**src/rtl/sram_fifo.sv**
```systemverilog
// rtl/sram_fifo.sv - show-ahead FIFO around a 1W1R SRAM, hiding its 1-cycle read latency
// Optional sticky overflow/underflow error output enabled by defining SRAM_FIFO_ERROR_EN.

module sram1w1r #(
    parameter int DEPTH      = 8,
    parameter int DATA_WIDTH = 32,
    parameter int ADDR_WIDTH = $clog2(DEPTH)
) (
    input  logic                  clk,
    input  logic                  write_en,
    input  logic [ADDR_WIDTH-1:0] write_addr,
    input  logic [DATA_WIDTH-1:0] write_data,
    input  logic                  read_en,
    input  logic [ADDR_WIDTH-1:0] read_addr,
    output logic [DATA_WIDTH-1:0] read_data
);
    logic [DATA_WIDTH-1:0] mem_q [DEPTH];
    logic [DATA_WIDTH-1:0] read_data_q;
    logic [DATA_WIDTH-1:0] read_data_d;

    // Same-address write forwards straight to the read register.
    always_comb begin
        read_data_d = read_data_q;
        if (read_en) begin
            if (write_en && (write_addr == read_addr)) begin
                read_data_d = write_data;
            end else begin
                read_data_d = mem_q[read_addr];
            end
        end
    end

    always_ff @(posedge clk) begin
        if (write_en) begin
            mem_q[write_addr] <= write_data;
        end
        read_data_q <= read_data_d;
    end

    assign read_data = read_data_q;
endmodule

module sram_fifo #(
    parameter int DEPTH                 = 8,
    parameter int DATA_WIDTH            = 32,
    parameter int ALMOST_FULL_THRESHOLD = DEPTH - 1
) (
    input  logic                         clk,
    input  logic                         reset,
    input  logic                         enqueue_en,
    input  logic [DATA_WIDTH-1:0]        enqueue_value,
    input  logic                         dequeue_en,
    output logic [DATA_WIDTH-1:0]        dequeue_value,
    output logic                         empty,
    output logic                         full,
    output logic                         almost_full,
    output logic [$clog2(DEPTH+1)-1:0]   count
`ifdef SRAM_FIFO_ERROR_EN
    ,
    output logic                         error
`endif
);
    localparam int PW = $clog2(DEPTH);
    localparam int CW = $clog2(DEPTH + 1);
    localparam logic [PW-1:0] PTR_ONE  = PW'(1);
    localparam logic [CW-1:0] CNT_ONE  = CW'(1);
    localparam logic [CW-1:0] CNT_ZERO = CW'(0);
    localparam logic [CW-1:0] CNT_FULL = CW'(DEPTH);
    localparam logic [CW-1:0] CNT_AF   = CW'(ALMOST_FULL_THRESHOLD);

    logic [PW-1:0] rd_ptr_q, rd_ptr_d;
    logic [PW-1:0] wr_ptr_q, wr_ptr_d;
    logic [CW-1:0] count_q, count_d;
    logic          empty_q, empty_d;
    logic          full_q, full_d;
    logic          almost_full_q, almost_full_d;
    logic          push, pop;
    logic          write_en;
    logic [PW-1:0] read_addr;

    always_comb begin
        push     = enqueue_en && (!full_q || dequeue_en);
        pop      = dequeue_en && !empty_q;
        rd_ptr_d = pop  ? rd_ptr_q + PTR_ONE : rd_ptr_q;
        wr_ptr_d = push ? wr_ptr_q + PTR_ONE : wr_ptr_q;
        count_d  = count_q;
        if (push && !pop) begin
            count_d = count_q + CNT_ONE;
        end else if (pop && !push) begin
            count_d = count_q - CNT_ONE;
        end
        empty_d       = (count_d == CNT_ZERO);
        full_d        = (count_d == CNT_FULL);
        almost_full_d = (count_d >= CNT_AF);
        write_en      = push && !reset;
        // Look ahead to the post-pop head so it lands on the output one edge later.
        read_addr     = rd_ptr_d;
    end

    always_ff @(posedge clk) begin
        if (reset) begin
            rd_ptr_q      <= '0;
            wr_ptr_q      <= '0;
            count_q       <= '0;
            empty_q       <= 1'b1;
            full_q        <= 1'b0;
            almost_full_q <= 1'b0;
        end else begin
            rd_ptr_q      <= rd_ptr_d;
            wr_ptr_q      <= wr_ptr_d;
            count_q       <= count_d;
            empty_q       <= empty_d;
            full_q        <= full_d;
            almost_full_q <= almost_full_d;
        end
    end

    sram1w1r #(
        .DEPTH      (DEPTH),
        .DATA_WIDTH (DATA_WIDTH),
        .ADDR_WIDTH (PW)
    ) u_sram (
        .clk        (clk),
        .write_en   (write_en),
        .write_addr (wr_ptr_q),
        .write_data (enqueue_value),
        .read_en    (1'b1),
        .read_addr  (read_addr),
        .read_data  (dequeue_value)
    );

    assign empty       = empty_q;
    assign full        = full_q;
    assign almost_full = almost_full_q;
    assign count       = count_q;

`ifdef SRAM_FIFO_ERROR_EN
    logic error_q, error_d;
    logic overflow, underflow;

    always_comb begin
        overflow  = enqueue_en && full_q && !dequeue_en;
        underflow = dequeue_en && empty_q;
        error_d   = error_q || overflow || underflow;
    end

    always_ff @(posedge clk) begin
        if (reset) begin
            error_q <= 1'b0;
        end else begin
            error_q <= error_d;
        end
    end

    assign error = error_q;

`ifndef SYNTHESIS
    always_ff @(posedge clk) begin
        if (!reset && overflow) begin
            $error("sram_fifo: enqueue while full");
        end
        if (!reset && underflow) begin
            $error("sram_fifo: dequeue while empty");
        end
    end
`endif
`endif
endmodule

```
**config.mk**
```make
export PLATFORM = ihp-sg13g2
export DESIGN_NAME = sram_fifo
export DESIGN_NICKNAME = d
export VERILOG_FILES = /design/src/rtl/sram_fifo.sv
export SDC_FILE = /design/constraint.sdc
export NUM_CORES = 1
export LEC_CHECK = 0
export BUFFER_PORTS_ARGS = -buffer_cell sg13g2_buf_2
export CAP_MARGIN = 20
export CELL_PAD_IN_SITES_DETAIL_PLACEMENT = 1
export CELL_PAD_IN_SITES_GLOBAL_PLACEMENT = 1
export CORE_ASPECT_RATIO = 0.75
export CORE_MARGIN = 20
export CORE_UTILIZATION = 45
export CTS_BUF_LIST = sg13g2_buf_4 sg13g2_buf_8
export CTS_CLUSTER_SIZE = 6
export DETAILED_ROUTE_END_ITERATION = 8
export PLACE_DENSITY = 0.76
export SETUP_SLACK_MARGIN = 0.15
export SYNTH_ARGS = -nofsm -noshare
export SYNTH_HDL_FRONTEND = slang
export SYNTH_SLANG_ARGS = --single-unit
```
**constraint.sdc**
```tcl
create_clock -name clk -period 1.3 [get_ports clk]
set_input_delay 0.195 -clock clk [delete_from_list [all_inputs] [get_ports clk]]
set_output_delay 0.195 -clock clk [all_outputs]
set_load 0.005 [all_outputs]
```
Word level (Yosys, flattened, before mapping) --
Memory sizes are Yosys's and may differ from the RTL's. A register that Yosys moved wholly into a read port is not among the register bits. Cells that the tools add are included.
Cells by class: magnitude comparators 1, add/sub/neg operators 4, reduce and logical (&&, ||, !) cells 12, equal/unequal tests 1, mux-type cells 5
Operator list (count):
- $mux 4 | 2
- $add 3x1->3 const B | 2
- $logic_and 1x1->1 | 5
- $logic_not 1->1 | 5
- $add 4x1->4 const B | 1
- $eq 4x4->1 const B | 1
- $ge 4x3->1 const B | 1
- $logic_not 4->1 | 1
- $sub 4x1->4 const B | 1
- $mux 3 | 1
- $mux 1 | 2
- $logic_or 1x1->1 | 1
Word-level totals: bits of input ports 36, flip-flop bits (word level) 13, bits in writable memories 256, memories kept 1, logic and storage cells 30
Memories:
- u_sram.mem_q | depth 8, bits a word 32, rd ports 1, clocked after Yosys merged registers in 1, write ports 1, line 17 | logic [DATA_WIDTH-1:0] mem_q [DEPTH];

Depth between registers and ports, before layout --
Gate-level depths: netlist (run 1).
depth in word-level cells 8, depth in mapped cells 7, depth with buffers taken out 4

Modules after synthesis --
From an unflattened synthesis (run 1), not the netlist that was laid out.
Second synthesis, totals: cell total of the unflattened synthesis 1020, area, all modules 25424.7 µm²
By module, submodules not included:
- sram1w1r | instances 1, cells each 937, area each 24058.5 µm², seq. area each 14108.8 µm²
- sram_fifo | instances 1, cells each 83, area each 1366.2 µm², seq. area each 636.9 µm²

Worst setup path after synthesis (run 1) --
No wires, ideal clock.
path type input port to flip-flop, from input port reset, to memory u_sram.mem_q[3][10], data arrival time 1.027 ns, stages 7, slack 0.151 ns, path through buf_8 -> inv_2 -> nand4_1 -> buf_4 -> nor3_2 -> buf_8 -> mux2_1
Between the ends: longest elaborated chain between the ends 4
Ends and longest elaborated chain:
- start: declaration | line 49 | input logic reset,
- $logic_not 1->1 | line 95 | write_en = push && !reset;
- $logic_and 1x1->1 | line 95
- $mux 1 | line 34 | if (write_en) begin
- $mux 1 (not written as such) | line 35 | mem_q[write_addr] <= write_data;
- end: declaration | line 17
Every way passes these cells.

==> metrics.md, run 1 <==
| Metric | Value |
|---|---|
| Final Cell Area | 27,700 sq um |
| Slew Viols, Final | 0 |
| Worst-skew pair later-pin latency | 0.29 ns |
| Final hold violations | 0 |
| Most used cells in the layout excluding fill and tap cells | 291 x mux2_1, 272 x tiehi, 269 x dfrbpq_1, 97 x buf_8, 93 x buf_2 |
| Power Total | 0.0224 W |
| Initial core utilization | 46.5% |
| Setup ws final | -0.101 ns |
| Most common cell after layout, fill and taps aside | mux2_1 |
| Post-DP HPWL | 28,600 microns |
| Drt via density | 5.69 |
| Post-route insts no fill | 1,222 |
| CP top delay family | multiplexers |
| Hold path cells | 2 |
| WL final | 39,400 microns |
| Die area | 70,500 sq um |
| Worst-Margin Slew | 0.213 ns |
| Antenna-violating nets left | 0 |
| Reg clk slew, reported paths | 0.03 ns |
| 1st-pass router iterations | 4 |
| FP Rows | 50 |
| First-pass GRT wire length | 60,600 microns |
| Fin Clk Skew | 0.00691 ns |
| WL/cell | 32.2 microns |
| CP max stage delay | 0.23 ns |
| TAP cells | 0 |
| Unrepaired setup endpoints after global routing | true |
| Crit path capture type | output port |
| Hold WC Path Type | primary input to register |
| # hold bufs at CTS | 0 |
| Status | complete, but fails checks |
| Hold Startpoint | reset |
| Die Wd | 300 microns |
| FF+latch count, synth | 272 |
| Detailed-route via count | 6,950 |
| Initial antenna violation count | 0 |
| H-tree depth | 3 |
| Max-fanout violation count | 0 |
| Deepest clock path buffer count | 3 |
| Share of layout cells above drive strength 1 | 18.5% |
| Peak supply drop | 9.19 mV |
| Fillers | 2,767 |
| Cell depth of the worst flop-to-flop path | 6 |
| Crit start category | register |
| Root Driver | buf_8 |
| Syn Area/Cell | 28.8 sq um |
| GRT Util Overall | 7.42% |
| Max-slew headroom | 91.5% |
| Peak Freq | 714 MHz |
| WP buf/inv | 3 |
| TritonCTS clock tree | built |
| Worst path depth | 5 |
| Clock sinks | 272 |
| Sequential share of the synthesized area | 58.4% |
| Area grow syn2layout | 21.4% |
| CP Cell Sequence | buf_8 -> buf_16 -> mux4_1 -> mux2_1 -> buf_2 |
| Largest net degree at the start of global routing | 9 |
| Placed inst area | 25,800 sq um |
| Die height | 235 microns |
| Crit-path slowest cell | mux4_1 |
| Setup TNS | -2.10 ns |
| Number of I/O port buffers | 74 |
| Critical path type | register to output port |
| Gpl congestion | 0.487 |
| Synth warn | 1 |
| Setup violations, final | 32 |
| DP Cell Count | 1,141 |
| Placeable Area | 49,100 sq um |
| Total CTS buffers | 55 |
| CP required | 1.11 ns |
| RR Startpoint | full$_SDFF_PP0_ |
| Worst-path maximum fanout | 8 |
| Worst EP arrival | 1.21 ns |
| Final core utilization | 56.4% |
| Ant. Diodes | 0 |
| R2R Path End | u_sram.mem_q[0][22]$_DFFE_PP_ |
| Hold path endpoint | wr_ptr_q[1]$_SDFFE_PP0P_ |
| Failing checks | negative setup slack |
| Fin crit share | 108% |
| Leakage | 1440 nW |
| Iter 0 DRT Violations | 239 |
| Netlist Area Pre-Place | 22,800 sq um |
| Post-synth cell types | 33 |
| Cell count after synthesis | 793 |
| Total global routing overflow | 0 |
| DRC errors left | 0 |
| R2r setup slk | 0.11 ns |
| MaxCap Viol Count | 0 |
| Cell area power density | 808 nW/um^2 |
| Top-Level Pins | 75 |
| Tmin final | 1.40 ns |
| Vias in the first global route | 8,276 |
| Nets | 1,257 |
-- per-stage QoR --
stage | hold WS [ns] | setup slack (ns)
2_1_floorplan | 0.265 | 0.151
3_3_place_gp | 0.277 | -0.0276
3_5_place_dp | 0.278 | -0.0956
4_1_cts | 0.0508 | -0.144
5_1_grt | 0.0455 | -0.188
6_report | 0.0733 | -0.101
-- cell usage after synthesis --
cell | number | area, sq um
mux2_1 | 291 | 5280
dfrbpq_1 | 272 | 13300
mux4_1 | 64 | 2440
buf_1 | 47 | 341
buf_2 | 15 | 136
buf_8 | 14 | 330
buf_4 | 13 | 189
nand3_1 | 9 | 81.6
nor2_1 | 8 | 58.1
a21oi_1 | 7 | 63.5
xnor2_1 | 6 | 87.1
and2_1 | 5 | 45.4
nand2_1 | 5 | 36.3
nor2b_1 | 5 | 45.4
nor3_1 | 4 | 36.3
nor3_2 | 4 | 65.3
inv_1 | 3 | 16.3
a221oi_1 | 2 | 29.0
a22oi_1 | 2 | 21.7
nand4_1 | 2 | 21.8
nor4_1 | 2 | 21.8
o21ai_1 | 2 | 18.1
a21o_1 | 1 | 12.7
inv_2 | 1 | 7.26
inv_4 | 1 | 10.9
nand2b_1 | 1 | 9.07
nand2b_2 | 1 | 14.5
nand3b_1 | 1 | 12.7
nor4_2 | 1 | 21.8
or2_1 | 1 | 9.07
or3_1 | 1 | 12.7
or4_1 | 1 | 14.5
tiehi | 1 | 7.26
-- logic make-up after synthesis --
| group | after synthesis | share of synthesized area, % |
|---|---|---|
| muxes | 355 | 33.8 |
| DFF | 272 | 58.4 |
| buffers and inverters | 94 | 4.52 |
| and+or+nand+nor | 51 | 2.22 |
| AOI/OAI and AO/OA | 14 | 0.636 |
| xor gates and xnor gates | 6 | 0.382 |
| other | 1 | 0.0318 |
-- how the worst max path moves through the flow --
| stage | to | startpoint | slack [ns] |
|---|---|---|---|
| floorplan | u_sram.mem_q[3][10]$_DFFE_PP_ | reset | 0.15 |
| global placement | u_sram.mem_q[0][9]$_DFFE_PP_ | enqueue_en | -0.03 |
| detailed placement | u_sram.mem_q[0][9]$_DFFE_PP_ | enqueue_en | -0.1 |
| CTS | dequeue_value[13] | register | -0.14 |
| global route | dequeue_value[14] | register | -0.19 |
| finish | dequeue_value[1] | register | -0.10 |
-- per-layer routing --
metal / global-route usage (%) / up-vias / routed length (microns)
Metal5: 0 / - / 0
Metal4: 0 / 0 / 152
Metal3: 12.8 / 34 / 18200
Metal2: 17.3 / 3133 / 21000
Metal1: - / 3783 / -
-- final cells by class --
cell class              instances  area, sq um  area share (%)
clock buffers                  57         1340            4.85
clock inverters                 1         10.9          0.0393
inverters                       5         34.5           0.124
multi-input cells             426         8460            30.5
flip-flops and latches        272        13300            48.1
tie cells                     272         1970            7.13
repair buffers                189         2550            9.19
-- power breakdown --
part           total (W)  switching, W  internal (W)
Clock            0.00546       0.00223       0.00322
Sequential        0.0139      0.000541        0.0134
Combinational    0.00303       0.00109       0.00194
Total             0.0224       0.00386        0.0185
-- flip-flops by register name, summed over array words and instances, names as in the netlist, named ones only --
register      count
almost_full       1
full              1
empty             1
rd_ptr_q          3
wr_ptr_q          3
u_sram.mem_q    256
count             4
-- worst register-to-register path, stage delays in order, from the launching register on --
cell      delay, ns
dfrbpq_1       0.20
nor2b_2        0.10
nor4_2         0.18
nand3_1        0.21
buf_8          0.14
buf_4          0.11
mux2_1         0.14
-- repair_timing --
| item | 4_1_cts | 5_1_grt |
|---|---|---|
| gates cloned | 0 | 0 |
| gates resized for setup | 54 | 11 |
| endpoints found under the setup margin | 247 | 275 |
| pin swaps | 6 | 5 |
| setup buffers | 12 | 11 |
No activity file was read; power rests on OpenSTA's default activity.
==> run 2, diff against run 1 <==
Settings changed: CORE_MARGIN 20 to unset.
==> metrics.md, run 2 (synthesized netlist as in run 1, its figures left out) <==
| Metric | Value |
|---|---|
| R2R Path End | u_sram.mem_q[7][7]$_DFFE_PP_ |
| WHS | 0.0882 ns |
| Vias in the first global route | 8,274 |
| Peak supply drop | 6.34 mV |
| DRC errors left | 0 |
| Fillers | 2,716 |
| Pre-CTS WS | 0.0219 ns |
| Iter 0 DRT Violations | 209 |
| Fin crit share | 112% |
| Most used cells in the layout excluding fill and tap cells | 290 x mux2_1, 272 x tiehi, 267 x dfrbpq_1, 94 x buf_8, 92 x buf_2 |
| Max-fanout violation count | 0 |
| Share of layout cells above drive strength 1 | 20.7% |
| Antenna-violating nets left | 0 |
| Gpl congestion | 0.477 |
| Hold WC Path Type | primary input to register |
| Setup violations, final | 32 |
| Most flop-heavy register | u_sram.mem_q |
| MaxCap Viol Count | 0 |
| Max reg flops | 256 |
| Top-Level Pins | 75 |
| Reg clk slew, reported paths | 0.03 ns |
| R2r setup slk | 0.07 ns |
| WL final | 42,500 microns |
| Cell area power density | 767 nW/um^2 |
| Worst EP arrival | 1.26 ns |
| Die Wd | 295 microns |
| First-pass GRT wire length | 63,300 microns |
| Root Driver | buf_8 |
| Drt via density | 5.81 |
| Total CTS buffers | 55 |
| TAP cells | 0 |
| Worst setup path endpoint | dequeue_value[28] |
| Clock sinks | 272 |
| Die area | 67,900 sq um |
| Worst-skew pair later-pin latency | 0.29 ns |
| Most common cell after layout, fill and taps aside | mux2_1 |
| Area grow syn2layout | 29.1% |
| Tmin final | 1.45 ns |
| Fin Clk Skew | 0.00866 ns |
| Cell depth of the worst flop-to-flop path | 9 |
| Post-DP HPWL | 28,600 microns |
| Crit-path slowest cell | mux4_1 |
| Die height | 230 microns |
| Peak Freq | 688 MHz |
| Max-slew headroom | 90.7% |
| CP Cell Sequence | buf_16 -> buf_2 -> mux4_1 -> mux2_2 -> buf_2 |
| Unrepaired setup endpoints after global routing | true |
| Initial core utilization | 45.6% |
| Deepest clock path buffer count | 3 |
| Placeable Area | 50,100 sq um |
| WL/cell | 34.3 microns |
| CP required | 1.11 ns |
| Detailed-route via count | 7,197 |
| Metal3 wire len | 18,900 microns |
| Initial antenna violation count | 0 |
| CP most frequent cell | buf_2 |
| RR Startpoint | full$_SDFF_PP0_ |
| Area taken by multi-input logic gates | 8460 sq um |
| Crit path capture type | output port |
| GRT Util Overall | 8.08% |
| WL Metal2 | 23,300 microns |
| Critical path type | register to output port |
| Metal4 wire len | 220 microns |
| Failing checks | negative setup slack |
| Largest net degree at the start of global routing | 9 |
| Leakage | 1440 nW |
| H-tree depth | 3 |
| Number of I/O port buffers | 74 |
| Flip-flop and latch area | 13,300 sq um |
| Setup ws final | -0.153 ns |
| Setup TNS | -3.24 ns |
| Final hold violations | 0 |
| Total global routing overflow | 0 |
| Worst-path maximum fanout | 7 |
| Status | complete, but fails checks |
| Nets | 1,274 |
| Ant. Diodes | 0 |
| CP max stage delay | 0.25 ns |
| TritonCTS clock tree | built |
| Slew Viols, Final | 0 |
| 1st-pass router iterations | 4 |
| Worst-Margin Slew | 0.234 ns |
| FP Rows | 51 |
| Crit start category | register |
[run 2: changes by cell type in the layout (fill, tap and decap cells not counted), sizes merged]
cell and delta:
buf +17
[run 2: stage by stage]
step | power, W | utilization [%] | cells | area, sq um
6_report | 0.0226 | 58.8 | 1239 | 29500
4_1_cts | 0.0226 | 57.9 | 1225 | 29000
3_5_place_dp | 0.0170 | 51.8 | 1141 | 25900
3_3_place_gp | 0.0169 | 51.8 | 1141 | 25900
5_1_grt | 0.0234 | 58.8 | 1239 | 29500
2_1_floorplan | 0.0159 | - | 1064 | 24800
[run 2: timing repair]
| action | in CTS | in global routing |
|---|---|---|
| gates resized for setup | 107 | 35 |
| hold buffers | 0 | 0 |
| endpoints found under the setup margin | 156 | 289 |
| pin swaps | 7 | 7 |
| setup buffers | 26 | 14 |
[run 2: area by class of cell]
cell class              instances  area share, %
tie cells                     272           6.70
flip-flops and latches        272           45.3
multi-input cells             426           28.7
inverters                       5          0.117
repair buffers                206           14.6
clock buffers                  57           4.56
clock inverters                 1         0.0370
[run 2: worst min-delay path by stage]
stage	from	endpoint	slack, ns	depth (start not counted)
global route	reset	wr_ptr_q[2]$_SDFFE_PP0P_	0.06	2
finish	reset	wr_ptr_q[2]$_SDFFE_PP0P_	0.09	2
floorplan	rd_ptr_q[2]$_SDFF_PP0_	register	0.27	1
CTS	reset	wr_ptr_q[1]$_SDFFE_PP0P_	0.07	2
global placement	rd_ptr_q[2]$_SDFF_PP0_	register	0.29	1
detailed placement	rd_ptr_q[2]$_SDFF_PP0_	register	0.30	1
[run 2: metal layers]
| metal | GRT usage, % | up-vias | share of wire, % |
|---|---|---|---|
| Metal5 | 0 | - | 0.021 |
| Metal4 | 0.0383 | 4 | 0.52 |
| Metal3 | 13.6 | 47 | 45 |
| Metal2 | 19.2 | 3333 | 55 |
| Metal1 | - | 3813 | - |
[run 2: power breakdown]
group          total (W)  switching (W)  internal (W)
clock            0.00551        0.00228       0.00323
sequential        0.0139       0.000584        0.0134
combinational    0.00314        0.00112       0.00202
[run 2: critical path, delay by kind of cell, from the launching register on]
kind                   cells  cell delay, ns
flip-flops                 1            0.22
multiplexers               2            0.43
buffers and inverters      3            0.31
==> run 3, diff against run 2 <==
--- a/config.mk
+++ b/config.mk
@@ -21 +21,2 @@
 export SYNTH_SLANG_ARGS = --single-unit
+export TNS_END_PERCENT = 100
==> constraint.sdc (replaced) <==
create_clock -name clk -period 1.3 [get_ports clk]
set_input_delay 0.13 -clock clk [delete_from_list [all_inputs] [get_ports clk]]
set_output_delay 0.13 -clock clk [all_outputs]
set_load 0.005 [all_outputs]
==> metrics.md, run 3 (synthesized netlist as in run 1, its figures left out) <==
| Metric | Value |
|---|---|
| Cell area power density | 797 nW/um^2 |
| Failing checks | negative setup slack |
| Total global routing overflow | 0 |
| TritonCTS clock tree | built |
| First-pass GRT wire length | 60,100 microns |
| Clock sinks | 272 |
| Final hold violations | 0 |
| Setup ws final | -0.0296 ns |
| Placeable Area | 50,100 sq um |
| Pre-CTS WS | 0.0261 ns |
| Critical path type | register to output port |
| Post-DP HPWL | 27,800 microns |
| Worst-path maximum fanout | 7 |
| Peak Freq | 752 MHz |
| FP Rows | 51 |
| Share of layout cells above drive strength 1 | 19.9% |
| Leakage | 1500 nW |
| R2R Path End | u_sram.mem_q[4][8]$_DFFE_PP_ |
| Unrepaired setup endpoints after global routing | true |
| Worst EP arrival | 1.20 ns |
| Final core utilization | 56.1% |
| Setup violations, final | 6 |
| Max-slew headroom | 91.3% |
| Die Wd | 295 microns |
| Slew Viols, Final | 0 |
| Crit start category | register |
| Ant. Diodes | 0 |
| Power Total | 0.0224 W |
| Nets | 1,254 |
| RR Startpoint | full$_SDFF_PP0_ |
| Status | complete, but fails checks |
| MaxCap Viol Count | 0 |
| TAP cells | 0 |
| Largest net degree at the start of global routing | 9 |
| Max reg flops | 256 |
| Detailed-route via count | 7,018 |
| Crit path capture type | output port |
| Gpl congestion | 0.480 |
| Area grow syn2layout | 23.1% |
| R2r setup slk | 0.12 ns |
| Number of I/O port buffers | 74 |
| Vias in the first global route | 8,195 |
| WHS | 0.0258 ns |
| Hold WC Path Type | primary input to register |
| Iter 0 DRT Violations | 265 |
| Max-fanout violation count | 0 |
| WL/cell | 32.0 microns |
| Hold Startpoint | reset |
| Worst-Margin Slew | 0.218 ns |
| Top-Level Pins | 75 |
| Total CTS buffers | 55 |
| Reg clk slew, reported paths | 0.03 ns |
| GRT Util Overall | 7.66% |
| Cell depth of the worst flop-to-flop path | 8 |
| Deepest clock path buffer count | 3 |
| 1st-pass router iterations | 4 |
| Root Driver | buf_8 |
| Die height | 230 microns |
| Most flop-heavy register | u_sram.mem_q |
| Most used cells in the layout excluding fill and tap cells | 289 x mux2_1, 272 x tiehi, 267 x dfrbpq_1, 118 x buf_8, 85 x buf_2 |
| DRC errors left | 0 |
| Peak supply drop | 9.19 mV |
| H-tree depth | 3 |
| CP required | 1.17 ns |
| Worst setup path endpoint | dequeue_value[2] |
| Fin crit share | 102% |
| Tmin final | 1.33 ns |
| Most common cell after layout, fill and taps aside | mux2_1 |
| Initial core utilization | 45.6% |
| Drt via density | 5.76 |
| Antenna-violating nets left | 0 |
| WL final | 39,000 microns |
| Die area | 67,900 sq um |
| Worst-skew pair later-pin latency | 0.29 ns |
| Fin Clk Skew | 0.00625 ns |
| Initial antenna violation count | 0 |
run 3: cell count changes in the layout (fill, tap and decap cells not counted), sizes merged:
| cell | before | now |
|---|---|---|
| buf | 263 | 241 |
| dlygate4sd3 | 0 | 2 |
run 3: where the power goes:
part,total [W],internal [W],switching (W)
combinational,0.00303,0.00197,0.00106
sequential,0.0139,0.0134,0.000536
clock,0.00548,0.00323,0.00225
run 3: through the flow:
step	instances	cell area (sq um)	setup TNS, ns
after detailed placement	1137	25800	0
after global routing	1219	28100	-2.59
after CTS	1214	27900	-1.23
after global placement	1137	25800	0
after floorplan	1064	24800	0
final	1219	28100	-0.0994
run 3: what timing repair did:
| action | 4_1_cts | 5_1_grt |
|---|---|---|
| pin swaps | 5 | 5 |
| setup buffers | 17 | 5 |
| hold buffers | 2 | 0 |
| setup endpoints to repair | 239 | 273 |
| gates resized for setup | 61 | 19 |
| endpoints found under the hold margin | 1 | 0 |
run 3: cell type report:
class | count | area (sq um)
clock buffer | 57 | 1340
clock inverter | 1 | 10.9
fill | 2781 | 22000
inverter | 5 | 34.5
multi-input combinational | 426 | 8470
sequential | 272 | 13300
tie | 272 | 1970
timing repair buffer | 186 | 2920
run 3: worst min path at each step:
stage                               endpoint  slack (ns)  cells after the start
floorplan                           register        0.27                      1
global placement                    register        0.28                      1
detailed placement                  register        0.29                      1
CTS                 wr_ptr_q[2]$_SDFFE_PP0P_       0.009                      2
global route        wr_ptr_q[2]$_SDFFE_PP0P_        0.01                      2
finish              wr_ptr_q[2]$_SDFFE_PP0P_        0.03                      2
run 3: worst max-delay path, stage by stage, from the launching register on:
cell and delay, ns:
dfrbpq_2 0.20, buf_8 0.11, buf_4 0.13, mux4_1 0.23, mux2_1 0.15, buf_2 0.09
run 3: metal layers:
| layer | up-vias | GRT usage, % | routed length (microns) |
|---|---|---|---|
| Metal5 | - | 0 | 0 |
| Metal4 | 0 | 0 | 169 |
| Metal3 | 37 | 13.3 | 18200 |
| Metal2 | 3190 | 17.8 | 20700 |
| Metal1 | 3791 | - | - |
